==> src/rtl/taxi_pkg.sv <==
// Shared taxi-meter definitions: FSM states, ride mode codes and default fare constants.
package taxi_pkg;

    typedef enum logic [1:0] {
        ST_IDLE = 2'd0,
        ST_RUN  = 2'd1,
        ST_HOLD = 2'd2
    } state_t;

    localparam logic [1:0] MODE_IDLE    = 2'b00;
    localparam logic [1:0] MODE_NORMAL  = 2'b01;
    localparam logic [1:0] MODE_PREMIUM = 2'b10;

    localparam int DEF_BASE_N_TENS = 3;
    localparam int DEF_BASE_N_ONES = 8;
    localparam int DEF_BASE_P_TENS = 6;
    localparam int DEF_BASE_P_ONES = 5;
    localparam int DEF_INC_N       = 1;
    localparam int DEF_INC_P       = 2;

    // Five BCD digits, index 0 = least significant.
    typedef logic [4:0][3:0] fare_t;

    function automatic fare_t base_fare(input int tens, input int ones);
        fare_t f;
        f    = '0;
        f[1] = 4'(tens);
        f[0] = 4'(ones);
        return f;
    endfunction

endpackage

==> src/rtl/bcd_digit_add.sv <==
// One decimal digit of a ripple BCD adder: digit + addend + carry-in, corrected back into 0..9.
module bcd_digit_add (
    input  logic [3:0] digit,
    input  logic [3:0] addend,
    input  logic       carry_in,
    output logic [3:0] sum,
    output logic       carry_out
);

    logic [4:0] raw;
    logic [4:0] adj;

    always_comb begin
        raw = {1'b0, digit} + {1'b0, addend} + {4'b0000, carry_in};
        adj = raw - 5'd10;
        if (raw > 5'd9) begin
            sum       = adj[3:0];
            carry_out = 1'b1;
        end else begin
            sum       = raw[3:0];
            carry_out = 1'b0;
        end
    end

endmodule

==> src/rtl/taxi_fare_acc.sv <==
// Taxi fare accumulator: counts synchronised meter pulses into a saturating 5-digit BCD fare.
// Meter rise to digit update is 3 clk (2-flop sync + edge detect); start/stop take effect next cycle.
module taxi_fare_acc
    import taxi_pkg::*;
#(
    parameter int BASE_N_TENS = DEF_BASE_N_TENS,
    parameter int BASE_N_ONES = DEF_BASE_N_ONES,
    parameter int BASE_P_TENS = DEF_BASE_P_TENS,
    parameter int BASE_P_ONES = DEF_BASE_P_ONES,
    parameter int INC_N       = DEF_INC_N,
    parameter int INC_P       = DEF_INC_P
) (
    input  logic       clk,
    input  logic       reset,
    input  logic       normal,
    input  logic       premium,
    input  logic       stop,
    input  logic       meter,
    output logic [3:0] fare_d0,
    output logic [3:0] fare_d1,
    output logic [3:0] fare_d2,
    output logic [3:0] fare_d3,
    output logic [3:0] fare_d4,
    output logic [1:0] mode,
    output logic       running,
    output logic       sat
);

    localparam logic [3:0] INC_N_D = 4'(INC_N);
    localparam logic [3:0] INC_P_D = 4'(INC_P);

    state_t     state_q, state_d;
    fare_t      digits_q, digits_d, digits_sum;
    logic [1:0] mode_q, mode_d;
    logic       sat_q, sat_d;
    logic       m_s1, m_s2, m_prev;
    logic       tick;
    logic [3:0] inc;
    logic [5:0] carry;

    assign tick     = m_s2 & ~m_prev;
    assign inc      = (mode_q == MODE_PREMIUM) ? INC_P_D : INC_N_D;
    assign carry[0] = 1'b0;

    for (genvar i = 0; i < 5; i++) begin : g_add
        bcd_digit_add u_add (
            .digit     (digits_q[i]),
            .addend    ((i == 0) ? inc : 4'd0),
            .carry_in  (carry[i]),
            .sum       (digits_sum[i]),
            .carry_out (carry[i+1])
        );
    end

    always_comb begin
        state_d  = state_q;
        digits_d = digits_q;
        mode_d   = mode_q;
        sat_d    = sat_q;
        case (state_q)
            ST_IDLE, ST_HOLD: begin
                if (normal) begin
                    state_d  = ST_RUN;
                    mode_d   = MODE_NORMAL;
                    digits_d = base_fare(BASE_N_TENS, BASE_N_ONES);
                    sat_d    = 1'b0;
                end else if (premium) begin
                    state_d  = ST_RUN;
                    mode_d   = MODE_PREMIUM;
                    digits_d = base_fare(BASE_P_TENS, BASE_P_ONES);
                    sat_d    = 1'b0;
                end
            end
            ST_RUN: begin
                if (stop) begin
                    state_d = ST_HOLD;
                end else if (tick) begin
                    // Carry out of the top digit means the fare passed 99999.
                    if (carry[5]) begin
                        digits_d = {5{4'd9}};
                        sat_d    = 1'b1;
                    end else begin
                        digits_d = digits_sum;
                    end
                end
            end
            default: state_d = ST_IDLE;
        endcase
    end

    always_ff @(posedge clk) begin
        if (reset) begin
            state_q  <= ST_IDLE;
            digits_q <= '0;
            mode_q   <= MODE_IDLE;
            sat_q    <= 1'b0;
            m_s1     <= 1'b0;
            m_s2     <= 1'b0;
            m_prev   <= 1'b0;
        end else begin
            state_q  <= state_d;
            digits_q <= digits_d;
            mode_q   <= mode_d;
            sat_q    <= sat_d;
            m_s1     <= meter;
            m_s2     <= m_s1;
            // Tracking m_s2 every cycle also covers RUN entry, so a meter already high never charges.
            m_prev   <= m_s2;
        end
    end

    assign fare_d0 = digits_q[0];
    assign fare_d1 = digits_q[1];
    assign fare_d2 = digits_q[2];
    assign fare_d3 = digits_q[3];
    assign fare_d4 = digits_q[4];
    assign mode    = mode_q;
    assign running = (state_q == ST_RUN);
    assign sat     = sat_q;

endmodule

==> config.mk <==
export PLATFORM = asap7
export DESIGN_NAME = taxi_fare_acc
export DESIGN_NICKNAME = d
export VERILOG_FILES = /design/src/rtl/taxi_pkg.sv /design/src/rtl/bcd_digit_add.sv /design/src/rtl/taxi_fare_acc.sv
export SDC_FILE = /design/constraint.sdc
export NUM_CORES = 1
export LEC_CHECK = 0
export ABC_AREA = 1
export ABC_CLOCK_PERIOD_IN_PS = 310
export BUFFER_PORTS_ARGS = -buffer_cell BUFx2_ASAP7_75t_R
export CAP_MARGIN = 20
export CORE_MARGIN = 2
export CORE_UTILIZATION = 52
export CORNER = TC
export DETAILED_ROUTE_END_ITERATION = 10
export PLACE_DENSITY = 0.82
export SLEW_MARGIN = 20
export SYNTH_ARGS = -nofsm -noshare
export SYNTH_HDL_FRONTEND = slang
export SYNTH_SLANG_ARGS = --single-unit
==> constraint.sdc <==
# times in ps, capacitances in fF
create_clock -name clk -period 310 [get_ports clk]
set_input_delay 93 -clock clk [delete_from_list [all_inputs] [get_ports clk]]
set_output_delay 93 -clock clk [all_outputs]
set_load 2 [all_outputs]
Yosys cells after proc, flatten, opt, wreduce, memory -nomap -nowiden

Index checks and enable logic that the tools add are counted.
Widths: inputs -> output; s select.

Register bits: 28
Bits in latches: 0
Memory bits (writable): 0
Memory bits (read-only): 0
Input bits: 6
Output and inout bits: 24
Word-level logic and storage cells: 73
Memories: 0

Add/sub/neg operators: 10
Multiply operators: 0
Divide/modulo/power cells: 0
Order comparisons: 5
Equality and inequality tests: 8
Shifts and indexed selects: 0
Multiplexer cells: 29
Bitwise logic cells: 2
Reduce and logical (&&, ||, !) cells: 8

Operators with widths:

| kind                | count |
|---|---|
| $mux 20             | 5 |
| $pmux 20 s2         | 1 |
| $gt 5x4->1 const B  | 5 |
| $add 4x1->5         | 4 |
| $mux 4              | 5 |
| $sub 4x4->4 const B | 5 |
| $mux 2              | 6 |
| $mux 1              | 10 |
| $add 4x2->5         | 1 |
| $reduce_and 5->1    | 1 |
| $eq 2x2->1 const B  | 2 |
| $ne 2x1->1 const B  | 2 |
| $ne 2x2->1 const B  | 2 |
| $pmux 2 s2          | 1 |
| $reduce_and 2->1    | 2 |
| $reduce_and 4->1    | 1 |
| $reduce_bool 2->1   | 2 |
| $ne 3x3->1 const B  | 1 |
| $eq 2x1->1 const B  | 1 |
| $logic_not 2->1     | 1 |
| $pmux 1 s2          | 1 |
| $reduce_or 2->1     | 1 |
| $and 1x1->1         | 1 |
| $not 1->1           | 1 |

Longest topological paths before layout

Gate-level depths: netlist of the first run.

Depth in word-level cells: 21
Gate-level depth with buffers: 14
Gate-level depth less buffers: 14

By module

A second synthesis of the first run with hierarchy kept.

Cell total of the unflattened synthesis: 342
Area, all modules: 40.576 um^2

By module, submodules not included:

| module        | instances | cells an instance | area an instance (um^2) | sequential area each (um^2) |
|---|---|---|---|---|
| taxi_fare_acc | 1         | 192               | 24.101                  | 8.165 |
| bcd_digit_add | 5         | 30                | 3.295                   | 0.000 |

Worst setup path before layout of the first run

Ideal clock, no wire load.

Path type: flip-flop to flip-flop
Start: register mode_q[0] (netlist: mode[0])
End: register sat_q (netlist: sat)
Library setup time: 16.8 ps
Arrival time: 335.4 ps
Path slack: -42.2 ps
Cell stages (with the launch flop): 14
Buffers on the path: 0
Cell sequence: DFFHQNx1 INVx4 OAI21x1 OA31x2 AOI21x1 AOI21x1 AOI21x1 AOI21x1 AOI21x1 AOI21x1 AOI21x1 NOR2x2 AO21x1 AND2x2

Word-level cells in the longest chain between the ends: 19

Ends and longest elaborated chain:

| element                    | line                 | source |
|---|---|---|
| start: declaration         | taxi_fare_acc.sv:34  | `logic [1:0] mode_q, mode_d;` |
| start signal: assignment   | taxi_fare_acc.sv:103 | `mode_q <= mode_d;` |
| $eq 2x2->1                 | taxi_fare_acc.sv:42  | `assign inc = (mode_q == MODE_PREMIUM) ? INC_P_D : INC_N_D;` |
| $mux 2                     | taxi_fare_acc.sv:42  |  |
| $add 4x2->5                | bcd_digit_add.sv:14  | `raw = {1'b0, digit} + {1'b0, addend} + {4'b0000, carry_in};` |
| $gt 5x4->1                 | bcd_digit_add.sv:16  | `if (raw > 5'd9) begin` |
| $mux 1                     | bcd_digit_add.sv:16  |  |
| $add 4x1->5                | bcd_digit_add.sv:14  |  |
| $gt 5x4->1                 | bcd_digit_add.sv:16  |  |
| $mux 1                     | bcd_digit_add.sv:16  |  |
| [... 3 more ...]           | -                    |  |
| $add 4x1->5                | bcd_digit_add.sv:14  |  |
| $gt 5x4->1                 | bcd_digit_add.sv:16  |  |
| $mux 1                     | bcd_digit_add.sv:16  |  |
| $add 4x1->5                | bcd_digit_add.sv:14  |  |
| $gt 5x4->1                 | bcd_digit_add.sv:16  |  |
| $mux 1                     | bcd_digit_add.sv:16  |  |
| $ne 2x1->1 (no line)       | -                    |  |
| $reduce_and 5->1 (no line) | -                    |  |
| end signal: assignment     | taxi_fare_acc.sv:104 | `sat_q <= sat_d;` |
| end: declaration           | taxi_fare_acc.sv:35  | `logic sat_q, sat_d;` |

Every way passes these cells.
A chain may end at the register's enable or synchronous reset.

Worst setup path in the final report of the first run

Same ends and word-level chain as after synthesis.

==> results of run 1 <==
-- logic make-up after synthesis --
kind of cell | Yosys count | share of synthesized area [%]
and+or+nand+nor | 59 | 20.7
DFF | 28 | 31.4
buffers and inverters | 41 | 8.30
AOI/OAI and AO/OA | 71 | 31.5
xor gates and xnor gates | 13 | 8.08
-- area by class of cell --
| type | count | area (um2) |
|---|---|---|
| Clock buffer | 4 | 0.335 |
| Fill cell | 253 | 14.0 |
| Inverter | 37 | 1.85 |
| Multi-Input combinational cell | 143 | 15.9 |
| Sequential cell | 28 | 8.16 |
| Tap cell | 50 | 1.46 |
| Timing Repair Buffer | 65 | 5.32 |
-- how the worst max path moves through the flow --
stage,from,slack (ps),endpoint,cells past startpoint
2_1_floorplan,mode[0]$_SDFFE_PP0P_,-41,sat$_SDFFE_PP0P_,13
3_3_place_gp,mode[0]$_SDFFE_PP0P_,-39,sat$_SDFFE_PP0P_,13
4_1_cts,mode[0]$_SDFFE_PP0P_,-41,sat$_SDFFE_PP0P_,13
3_5_place_dp,mode[0]$_SDFFE_PP0P_,-44,fare_d2[2]$_SDFFE_PP0P_,14
5_1_grt,mode[0]$_SDFFE_PP0P_,-54,sat$_SDFFE_PP0P_,13
6_report,mode[0]$_SDFFE_PP0P_,-39,sat$_SDFFE_PP0P_,13
-- worst max-delay path, stage by stage, from the launching register on --
cell and delay (ps):
DFFHQNx1 69, INVx4 10, OAI21x1 19, OA31x2 35, AOI21x1 14, AOI21x1 19
AOI21x1 16, AOI21x1 23, AOI21x1 19, AOI21x1 22, AOI21x1 21, NOR2x2 31
AO21x1 24, AND2x2 19
-- power by group through the flow --
stage / clock network, mW / logic [mW] / registers (mW)
CTS: 0.0486 / 0.0794 / 0.118
global placement: 0 / 0.0765 / 0.123
floorplan: 0 / 0.0534 / 0.123
global route: 0.0518 / 0.0831 / 0.118
detailed placement: 0 / 0.0772 / 0.123
finish: 0.0480 / 0.0791 / 0.118
-- layer usage --
| metal | vias to the layer above | GRT usage [%] | wire [um] | part of all wire (%) |
|---|---|---|---|---|
| M2 | 1030 | 11.1 | 197 | 39 |
| M4 | 20 | 2.05 | 44 | 8.8 |
| M5 | 0 | 0.972 | 10 | 2.0 |
| M6 | 0 | 0 | 0 | 0 |
| M1 | 812 | - | - | - |
| M7 | - | 0 | 0 | 0 |
| M3 | 85 | 10.4 | 247 | 49 |
-- layout by cell type, fill, tap and decap left out, types with 2 or more instances in the layout --
master,n
BUFx3,35
BUFx2,32
AOI21x1,29
DFFHQNx1,28
INVx1,23
NAND2x1,23
OAI21x1,18
NOR2x1,15
INVx2,13
XOR2x2,12
AND2x2,9
AO21x1,9
OA21x2,7
AND3x1,4
AO22x1,4
NOR2x2,3
OA211x2,2
NAND3x1,2
-- sequential cells by signal (all words and copies together), names as in the netlist, 2 cells and up --
register  flops
fare_d2       4
fare_d1       4
fare_d3       4
mode          2
fare_d0       4
fare_d4       4
state_q       2
-- what timing repair did --
| action | CTS | global route |
|---|---|---|
| hold endpoints to repair | 0 | 0 |
| endpoints found under the setup margin | 21 | 21 |
| gates resized for setup | 1 | 3 |
| setup buffers | 8 | 5 |
| cloned | 0 | 0 |
| pin swaps | 16 | 11 |
==> qor.yml, run 1 <==
place:
  routabilityCongestion: 0.522
  hpwl_um: 410
  portBuffers: 29
  place_inst: 312
  placed_area_um2: 31.5
  dp_slack_ps: -44.4
synth:
  netlist-cell-type-count: 24
  yosysWarnings: 1
  synth.top_cell.area_share_pct: 31.4
  synth_seq_cells: 28
  syn_nets: 218
  async_flop_share_pct: 0
  synth_seq_area_share_pct: 31.4
  ys.flop_type: "DFFHQNx1"
  synthTopCellsByArea: "DFFHQNx1 (31%), AOI21x1 (13%), OAI21x1 (8.1%), NAND2x1 (7.7%), XOR2x2 (7.4%)"
  synthTopCellsByCount: "AOI21x1 (29), DFFHQNx1 (28), INVx1 (23), NAND2x1 (23), OAI21x1 (18)"
  postSynthAreaPerCell_um2: 0.123
  synthesis.instances: 212
  netlist_area_um2: 26.0
  synth_top_area_cell: "DFFHQNx1"
  synth_most_common_cell: "AOI21x1"
clock_tree:
  cts_tree: "built"
  ctsLongestPathBuffers: 2
  numCtsBuffers: 3
  cts_root_buffer: "BUFx2"
  cts_sinks: 28
  clock_latency_ps: 53
  ctsHtreeMaxLevel: 1
  hold_buffers: 0
  clk_pin_slew_ps: 46
sta:
  clock.fmax_ghz: 2.86
  rsz0062_at_grt: "yes"
  period_share_pct: 113
  skew_ps: 5.48
  slew_viol_final: 0
  finalSetupViolations: 21
  setup_ws_ps: -39.4
  tns_ps: -581
  worst_hold_slack_ps: 48.7
  relSlewSlack_pct: 78.5
  worst_pin_slew_ps: 68.7
  hold_viol: 0
  period_minus_slack_ps: 349
setup_path:
  r2r-start: "mode[0]$_SDFFE_PP0P_"
  arrival_ps: 396
  startpoint_type: "flop"
  rr_endpoint: "sat$_SDFFE_PP0P_"
  endpoint_kind: "flop"
  r2r_slack_ps: -39
  cp_max_fo: 8
  required_ps: 356
  crit_type: "flop to flop"
  reg2reg_depth: 13
pwr:
  p_comb_share_pct: 32.3
  power.density_cell_area_mw_per_mm2: 7410
  peakVddDrop_v: 0.00199
  switching_share_pct: 32.1
  p_int_mw: 0.166
  finalPower_mw: 0.245
  seqPwrFrac_pct: 48.1
  p_leak_nw: 32.2
  p_clk_share_pct: 19.6
  p_switching_mw: 0.0786
grt:
  grt_usage_pct: 5.09
  grt_pass1_wl_um: 819
  grt_max_degree: 16
  overflow: 0
  grt_pass1_vias: 1798
final_layout:
  fin_util_pct: 70.3
  syn2layout_area_growth_pct: 27.1
  fin_cells: 327
  design_area_um2: 33.0
  antenna_cells: 0
  nNetsFinal: 284
  drive_gt1_share_pct: 43.0
die:
  ios: 30
  initial_core_util_pct: 55.3
  core_area_um2: 47.0
  num_rows: 25
  die_y_um: 11.1
  dieArea_um2: 123
  die_x_um: 11.1
worst_hold_path:
  worstHoldEndpoint: "m_s2$_SDFF_PP0_"
  hold_path.class: "flop to flop"
  hp-start: "m_s1$_SDFF_PP0_"
  worstHoldPathCells: 1
detailed_routing:
  wl_um: 500
  final_antenna_net_count: 0
  vias: 1947
  dr.pass1.iters: 3
  drt-initial-drc-count: 49
  drt-vias-per-instance: 5.95
  route.detailed.drc: 0
  wl_per_cell_um: 1.53
outcome:
  failed_checks: "setup timing"
  status: "finished with violations"
job:
  timing.max_cap.violations: 0
(Power assumes the default switching activity.)
==> run 2: changes to the inputs <==
--- a/config.mk
+++ b/config.mk
@@ -5,10 +5,8 @@
 export SDC_FILE = /design/constraint.sdc
 export NUM_CORES = 1
 export LEC_CHECK = 0
-export ABC_AREA = 1
 export ABC_CLOCK_PERIOD_IN_PS = 310
 export BUFFER_PORTS_ARGS = -buffer_cell BUFx2_ASAP7_75t_R
-export CAP_MARGIN = 20
 export CORE_MARGIN = 2
 export CORE_UTILIZATION = 52
 export CORNER = TC
==> run 2 against run 1 <==
The run now ends clean. Total power down 4.9%. Worst hold slack worse by 0.68 ps. Combinational power down 8.6%. Largest cell class unchanged. Largest power group unchanged.
==> qor.yml, run 2 <==
synth:
  synth_seq_cells: 28
  syn_nets: 219
  synth.top_cell.area_share_pct: 32.1
  synth_most_common_cell: "INVx1"
  netlist-cell-type-count: 32
  synthTopCellsByArea: "DFFHQNx1 (32%), AO21x1 (9.0%), OR3x1 (5.5%), INVx1 (5.0%), AND2x2 (4.5%)"
  netlist_area_um2: 25.4
  synthTopCellsByCount: "INVx1 (29), DFFHQNx1 (28), AO21x1 (26)"
  async_flop_share_pct: 0
  synth_seq_area_share_pct: 32.1
  postSynthAreaPerCell_um2: 0.119
  synthesis.instances: 213
  yosysWarnings: 1
  ys.flop_type: "DFFHQNx1"
  synth_top_area_cell: "DFFHQNx1"
sta:
  skew_ps: 6.11
  setup_ws_ps: 4.67
  hold_viol: 0
  period_share_pct: 98.5
  slew_viol_final: 0
  finalSetupViolations: 0
  relSlewSlack_pct: 68.0
  rsz0062_at_grt: "no"
  worst_hold_slack_ps: 48.0
  clock.fmax_ghz: 3.28
  worst_pin_slew_ps: 102
  period_minus_slack_ps: 305
detailed_routing:
  drt-initial-drc-count: 40
  dr.pass1.iters: 3
  route.detailed.drc: 0
  drt-vias-per-instance: 6.78
  wl_um: 562
  wl_per_cell_um: 1.78
  vias: 2141
  final_antenna_net_count: 0
die:
  dieArea_um2: 121
  initial_core_util_pct: 54.4
  ios: 30
  core_area_um2: 46.7
  num_rows: 25
  die_x_um: 11.0
  die_y_um: 11.0
grt:
  grt_pass1_vias: 1904
  overflow: 0
  grt_pass1_wl_um: 898
  grt_max_degree: 17
  grt_usage_pct: 5.49
worst_hold_path:
  hold_path.class: "input pin to flop"
clock_tree:
  cts_sinks: 28
  ctsHtreeMaxLevel: 1
  hold_buffers: 0
  cts_root_buffer: "BUFx2"
  ctsLongestPathBuffers: 2
  clock_latency_ps: 54
  cts_tree: "built"
  numCtsBuffers: 3
  clk_pin_slew_ps: 51
place:
  routabilityCongestion: 0.528
  dp_slack_ps: -11.8
  hpwl_um: 441
  portBuffers: 29
final_layout:
  drive_gt1_share_pct: 38.7
  final_cell_mix: "BUFx2 (31), BUFx3 (30), INVx1 (28), DFFHQNx1 (27), AO21x1 (25)"
  syn2layout_area_growth_pct: 24.0
  final_common_cell: "BUFx2"
  nNetsFinal: 273
  fin_util_pct: 67.5
  antenna_cells: 0
setup_path:
  endpoint_kind: "flop"
  startpoint_type: "flop"
  crit_path_top_delay_cell: "DFFHQNx1"
  critical_path.cell_chain: "OA211x2, OR3x1, AO21x2, OA21x2, OR4x2, XNOR2x1, OA211x2"
  cp_max_fo: 4
  cp_common_cell: "OA211x2"
  crit_path_max_incr_delay_ps: 62
  crit_type: "flop to flop"
  arrival_ps: 362
  required_ps: 367
pwr:
  power.density_cell_area_mw_per_mm2: 7390
  peakVddDrop_v: 0.00271
  finalPower_mw: 0.233
  p_leak_nw: 30.1
outcome:
  status: "finished, final reports clean"
job:
  timing.max_cap.violations: 0
run 2: cell types whose count changed after synthesis, sizes merged, moves of 10 or more:
cell / before / now
NAND2: 23 / 13
OAI21: 18 / 4
NOR2: 18 / 4
AO21: 9 / 27
OR3: 1 / 16
XOR2: 13 / 0
AOI21: 29 / 8
run 2: final cells by class:
type                    count  area [um2]
clock buffers               3       0.219
clock inverters             1      0.0729
multi-input cells         145        15.4
fillers                   255        15.2
inverters                  30        1.34
repair buffers             59        4.81
well taps                  50        1.46
flip-flops and latches     28        8.18
run 2: path summary, 6_finish.rpt:
check	from	end	slack, ps	cells after the start
min	meter	m_s1$_SDFF_PP0_	48	2
max	fare_d1[1]$_SDFFE_PP0P_	fare_d4[2]$_SDFFE_PP0P_	5	7
min reg2reg	m_s1$_SDFF_PP0_	m_s2$_SDFF_PP0_	49	1
max reg2reg	fare_d1[1]$_SDFFE_PP0P_	fare_d4[2]$_SDFFE_PP0P_	5	7
run 2: logic make-up after synthesis:
family	share of synthesized area, %
AO/OA/AOI/OAI	32.4
XOR/XNOR	1.32
buffers and inverters	8.44
flip-flops	32.1
AND/OR/NAND/NOR	25.7
run 2: metrics by stage:
| step | TNS, ps | cells | cell area, um2 |
|---|---|---|---|
| floorplan | -22.5 | 213 | 25.7 |
| global placement | -8.04 | 307 | 30.6 |
| detailed placement | -11.8 | 307 | 30.6 |
| CTS | 0 | 313 | 31.1 |
| global route | 0 | 316 | 31.5 |
| finish | 0 | 316 | 31.5 |
run 2: per-layer routing:
metal  wire length, um  GRT usage (%)  vias to the layer above
M1                   -              -                      867
M2                 229           13.1                     1120
M3                 268           11.0                      133
M4                  53           1.35                       21
M5                  11          0.911                        0
M6                   0              0                        0
M7                   0              0                        -
run 2: what timing repair did:
| item | 4_1_cts | 5_1_grt |
|---|---|---|
| setup endpoints to repair | 1 | 6 |
| setup buffers | 2 | 3 |
| pin swaps | 1 | 3 |
| resized for setup | 1 | 5 |
run 2: report_power, final:
part	leakage, nW	internal (mW)	switching, mW
Combinational	23.6	0.0339	0.0384
Sequential	6.26	0.112	0.00261
Clock	0.281	0.0116	0.0345
Total	30.1	0.157	0.0755
run 2: critical path: cells and delay by family, from the launching register on:
| family | cells | cell delay, ps |
|---|---|---|
| AOI/OAI and AO/OA | 4 | 139 |
| xor gates and xnor gates | 1 | 23 |
| DFF | 1 | 62 |
| and+or+nand+nor | 2 | 84 |
==> run 3: changes to the inputs <==
--- a/config.mk
+++ b/config.mk
@@ -7,6 +7,7 @@
 export LEC_CHECK = 0
 export ABC_CLOCK_PERIOD_IN_PS = 310
 export BUFFER_PORTS_ARGS = -buffer_cell BUFx2_ASAP7_75t_R
+export CORE_ASPECT_RATIO = 1.25
 export CORE_MARGIN = 2
 export CORE_UTILIZATION = 52
 export CORNER = TC
==> run 3 against run 2 <==
Register-to-register slack about the same. Count of clock-buffer cells in the layout stayed put. Global-route usage is 0.21 points higher. Clock power rose by 0.9%. Utilization grew 1.1 points. Sequential share of layout area down 0.36 points. Highest routed layer unchanged.
==> qor.yml, run 3 (synthesis results as in run 2) <==
outcome:
  status: "finished, final reports clean"
sta:
  clock.fmax_ghz: 3.27
  setup_ws_ps: 4.12
  rsz0062_at_grt: "no"
  hold_viol: 0
  relSlewSlack_pct: 68.3
  period_minus_slack_ps: 306
  period_share_pct: 98.7
  skew_ps: 5.91
  finalSetupViolations: 0
  slew_viol_final: 0
  worst_pin_slew_ps: 101
die:
  ios: 30
  core_area_um2: 46.5
  initial_core_util_pct: 54.6
  num_rows: 28
  dieArea_um2: 121
  die_x_um: 10.3
  die_y_um: 11.8
place:
  dp_slack_ps: -9.23
  portBuffers: 29
  routabilityCongestion: 0.542
  placed_area_um2: 31.0
  place_inst: 316
  hpwl_um: 440
grt:
  grt_max_degree: 17
  grt_pass1_wl_um: 906
  grt_pass1_vias: 1958
  overflow: 0
  grt_usage_pct: 5.70
setup_path:
  rr_endpoint: "fare_d4[2]$_SDFFE_PP0P_"
  startpoint: "fare_d1[2]$_SDFFE_PP0P_"
  critical_path.cell_chain: "OA211x2, OR3x1, AO21x2, OA21x2, OR4x2, XNOR2x1, OA211x2"
  critPathCapture: "fare_d4[2]$_SDFFE_PP0P_"
  cp_common_cell: "OA211x2"
  cp_top_family: "compound AO/OA/AOI/OAI gates"
  path_buf_inv: 0
  crit_path_top_delay_cell: "DFFHQNx1"
  arrival_ps: 363
  critical_path_depth: 7
  reg2reg_depth: 7
  r2r_slack_ps: 4
  cp_max_fo: 4
  r2r-start: "fare_d1[2]$_SDFFE_PP0P_"
  crit_type: "flop to flop"
  required_ps: 367
  crit_path_max_incr_delay_ps: 62
  endpoint_kind: "flop"
  startpoint_type: "flop"
detailed_routing:
  drt-initial-drc-count: 75
  wl_m2_um: 207
  wl_per_cell_um: 1.74
  wl_um: 567
  final_antenna_net_count: 0
  route.detailed.drc: 0
  dr_wl_m4_um: 64
  vias: 2156
  drt-vias-per-instance: 6.63
  dr.pass1.iters: 3
  wl_m3_um: 283
final_layout:
  syn2layout_area_growth_pct: 25.7
  drive_gt1_share_pct: 40.1
  fin_util_pct: 68.6
  nNetsFinal: 276
  design_area_um2: 31.9
  final_cell_mix: "BUFx3 (33), BUFx2 (32), INVx1 (27), DFFHQNx1 (27), AO21x1 (25)"
  fin_cells: 325
  final_common_cell: "BUFx3"
  antenna_cells: 0
worst_hold_path:
  hold_path.class: "input pin to flop"
  worstHoldPathCells: 2
clock_tree:
  clk_pin_slew_ps: 51
  cts_root_buffer: "BUFx2"
  numCtsBuffers: 3
  ctsLongestPathBuffers: 2
  cts_sinks: 28
  ctsHtreeMaxLevel: 1
  clock_latency_ps: 55
  cts_tree: "built"
pwr:
  peakVddDrop_v: 0.00204
  p_leak_nw: 30.6
  power.density_cell_area_mw_per_mm2: 7270
  finalPower_mw: 0.232
job:
  timing.max_cap.violations: 0
run 3: changes by cell type in the layout (fill, tap and decap cells not counted):
cell / delta
BUFx3: +3
BUFx6f: -1
NAND2x2: +1
INVx2: +1
BUFx2: +1
NAND2x1: -1
INVx1: -1
run 3: worst min-delay path by stage:
stage,start,end,slack (ps)
3_5_place_dp,m_s1$_SDFF_PP0_,m_s2$_SDFF_PP0_,49
2_1_floorplan,m_s1$_SDFF_PP0_,m_s2$_SDFF_PP0_,49
4_1_cts,meter,m_s1$_SDFF_PP0_,48
5_1_grt,meter,m_s1$_SDFF_PP0_,44
3_3_place_gp,m_s1$_SDFF_PP0_,m_s2$_SDFF_PP0_,49
6_report,meter,m_s1$_SDFF_PP0_,48
run 3: through the flow:
stage,setup TNS [ps],hold WS (ps)
2_1_floorplan,-22.5,48.9
3_3_place_gp,-6.53,49.4
3_5_place_dp,-9.23,49.3
6_report,0,47.6
4_1_cts,0,47.8
5_1_grt,0,44.2
run 3: area by class of cell:
class,count,area (um2)
Multi-Input combinational cell,145,15.5
Fill cell,255,14.6
Sequential cell,28,8.18
Timing Repair Buffer,62,5.00
Tap cell,56,1.63
Inverter,30,1.36
Clock buffer,3,0.219
Clock inverter,1,0.0729
run 3: where the power goes:
group	leakage, nW	internal [mW]	switching [mW]
Sequential	6.26	0.112	0.00253
Combinational	24.1	0.0332	0.0383
Clock	0.281	0.0116	0.0349
run 3: per-layer routing:
metal / share of wire (%) / GRT usage, % / vias to the layer above
M1: - / - / 872
M2: 37 / 12.4 / 1140
M3: 50 / 11.9 / 131
M4: 11 / 2.37 / 13
M5: 1.9 / 0.790 / 0
M6: 0 / 0 / 0
M7: 0 / 0 / -
run 3: what timing repair did:
item                                    CTS  global route
pin swaps                                 1             0
setup buffers                             2             3
endpoints found under the setup margin    1             9
hold buffers                              0             0
gates resized for setup                   2             3
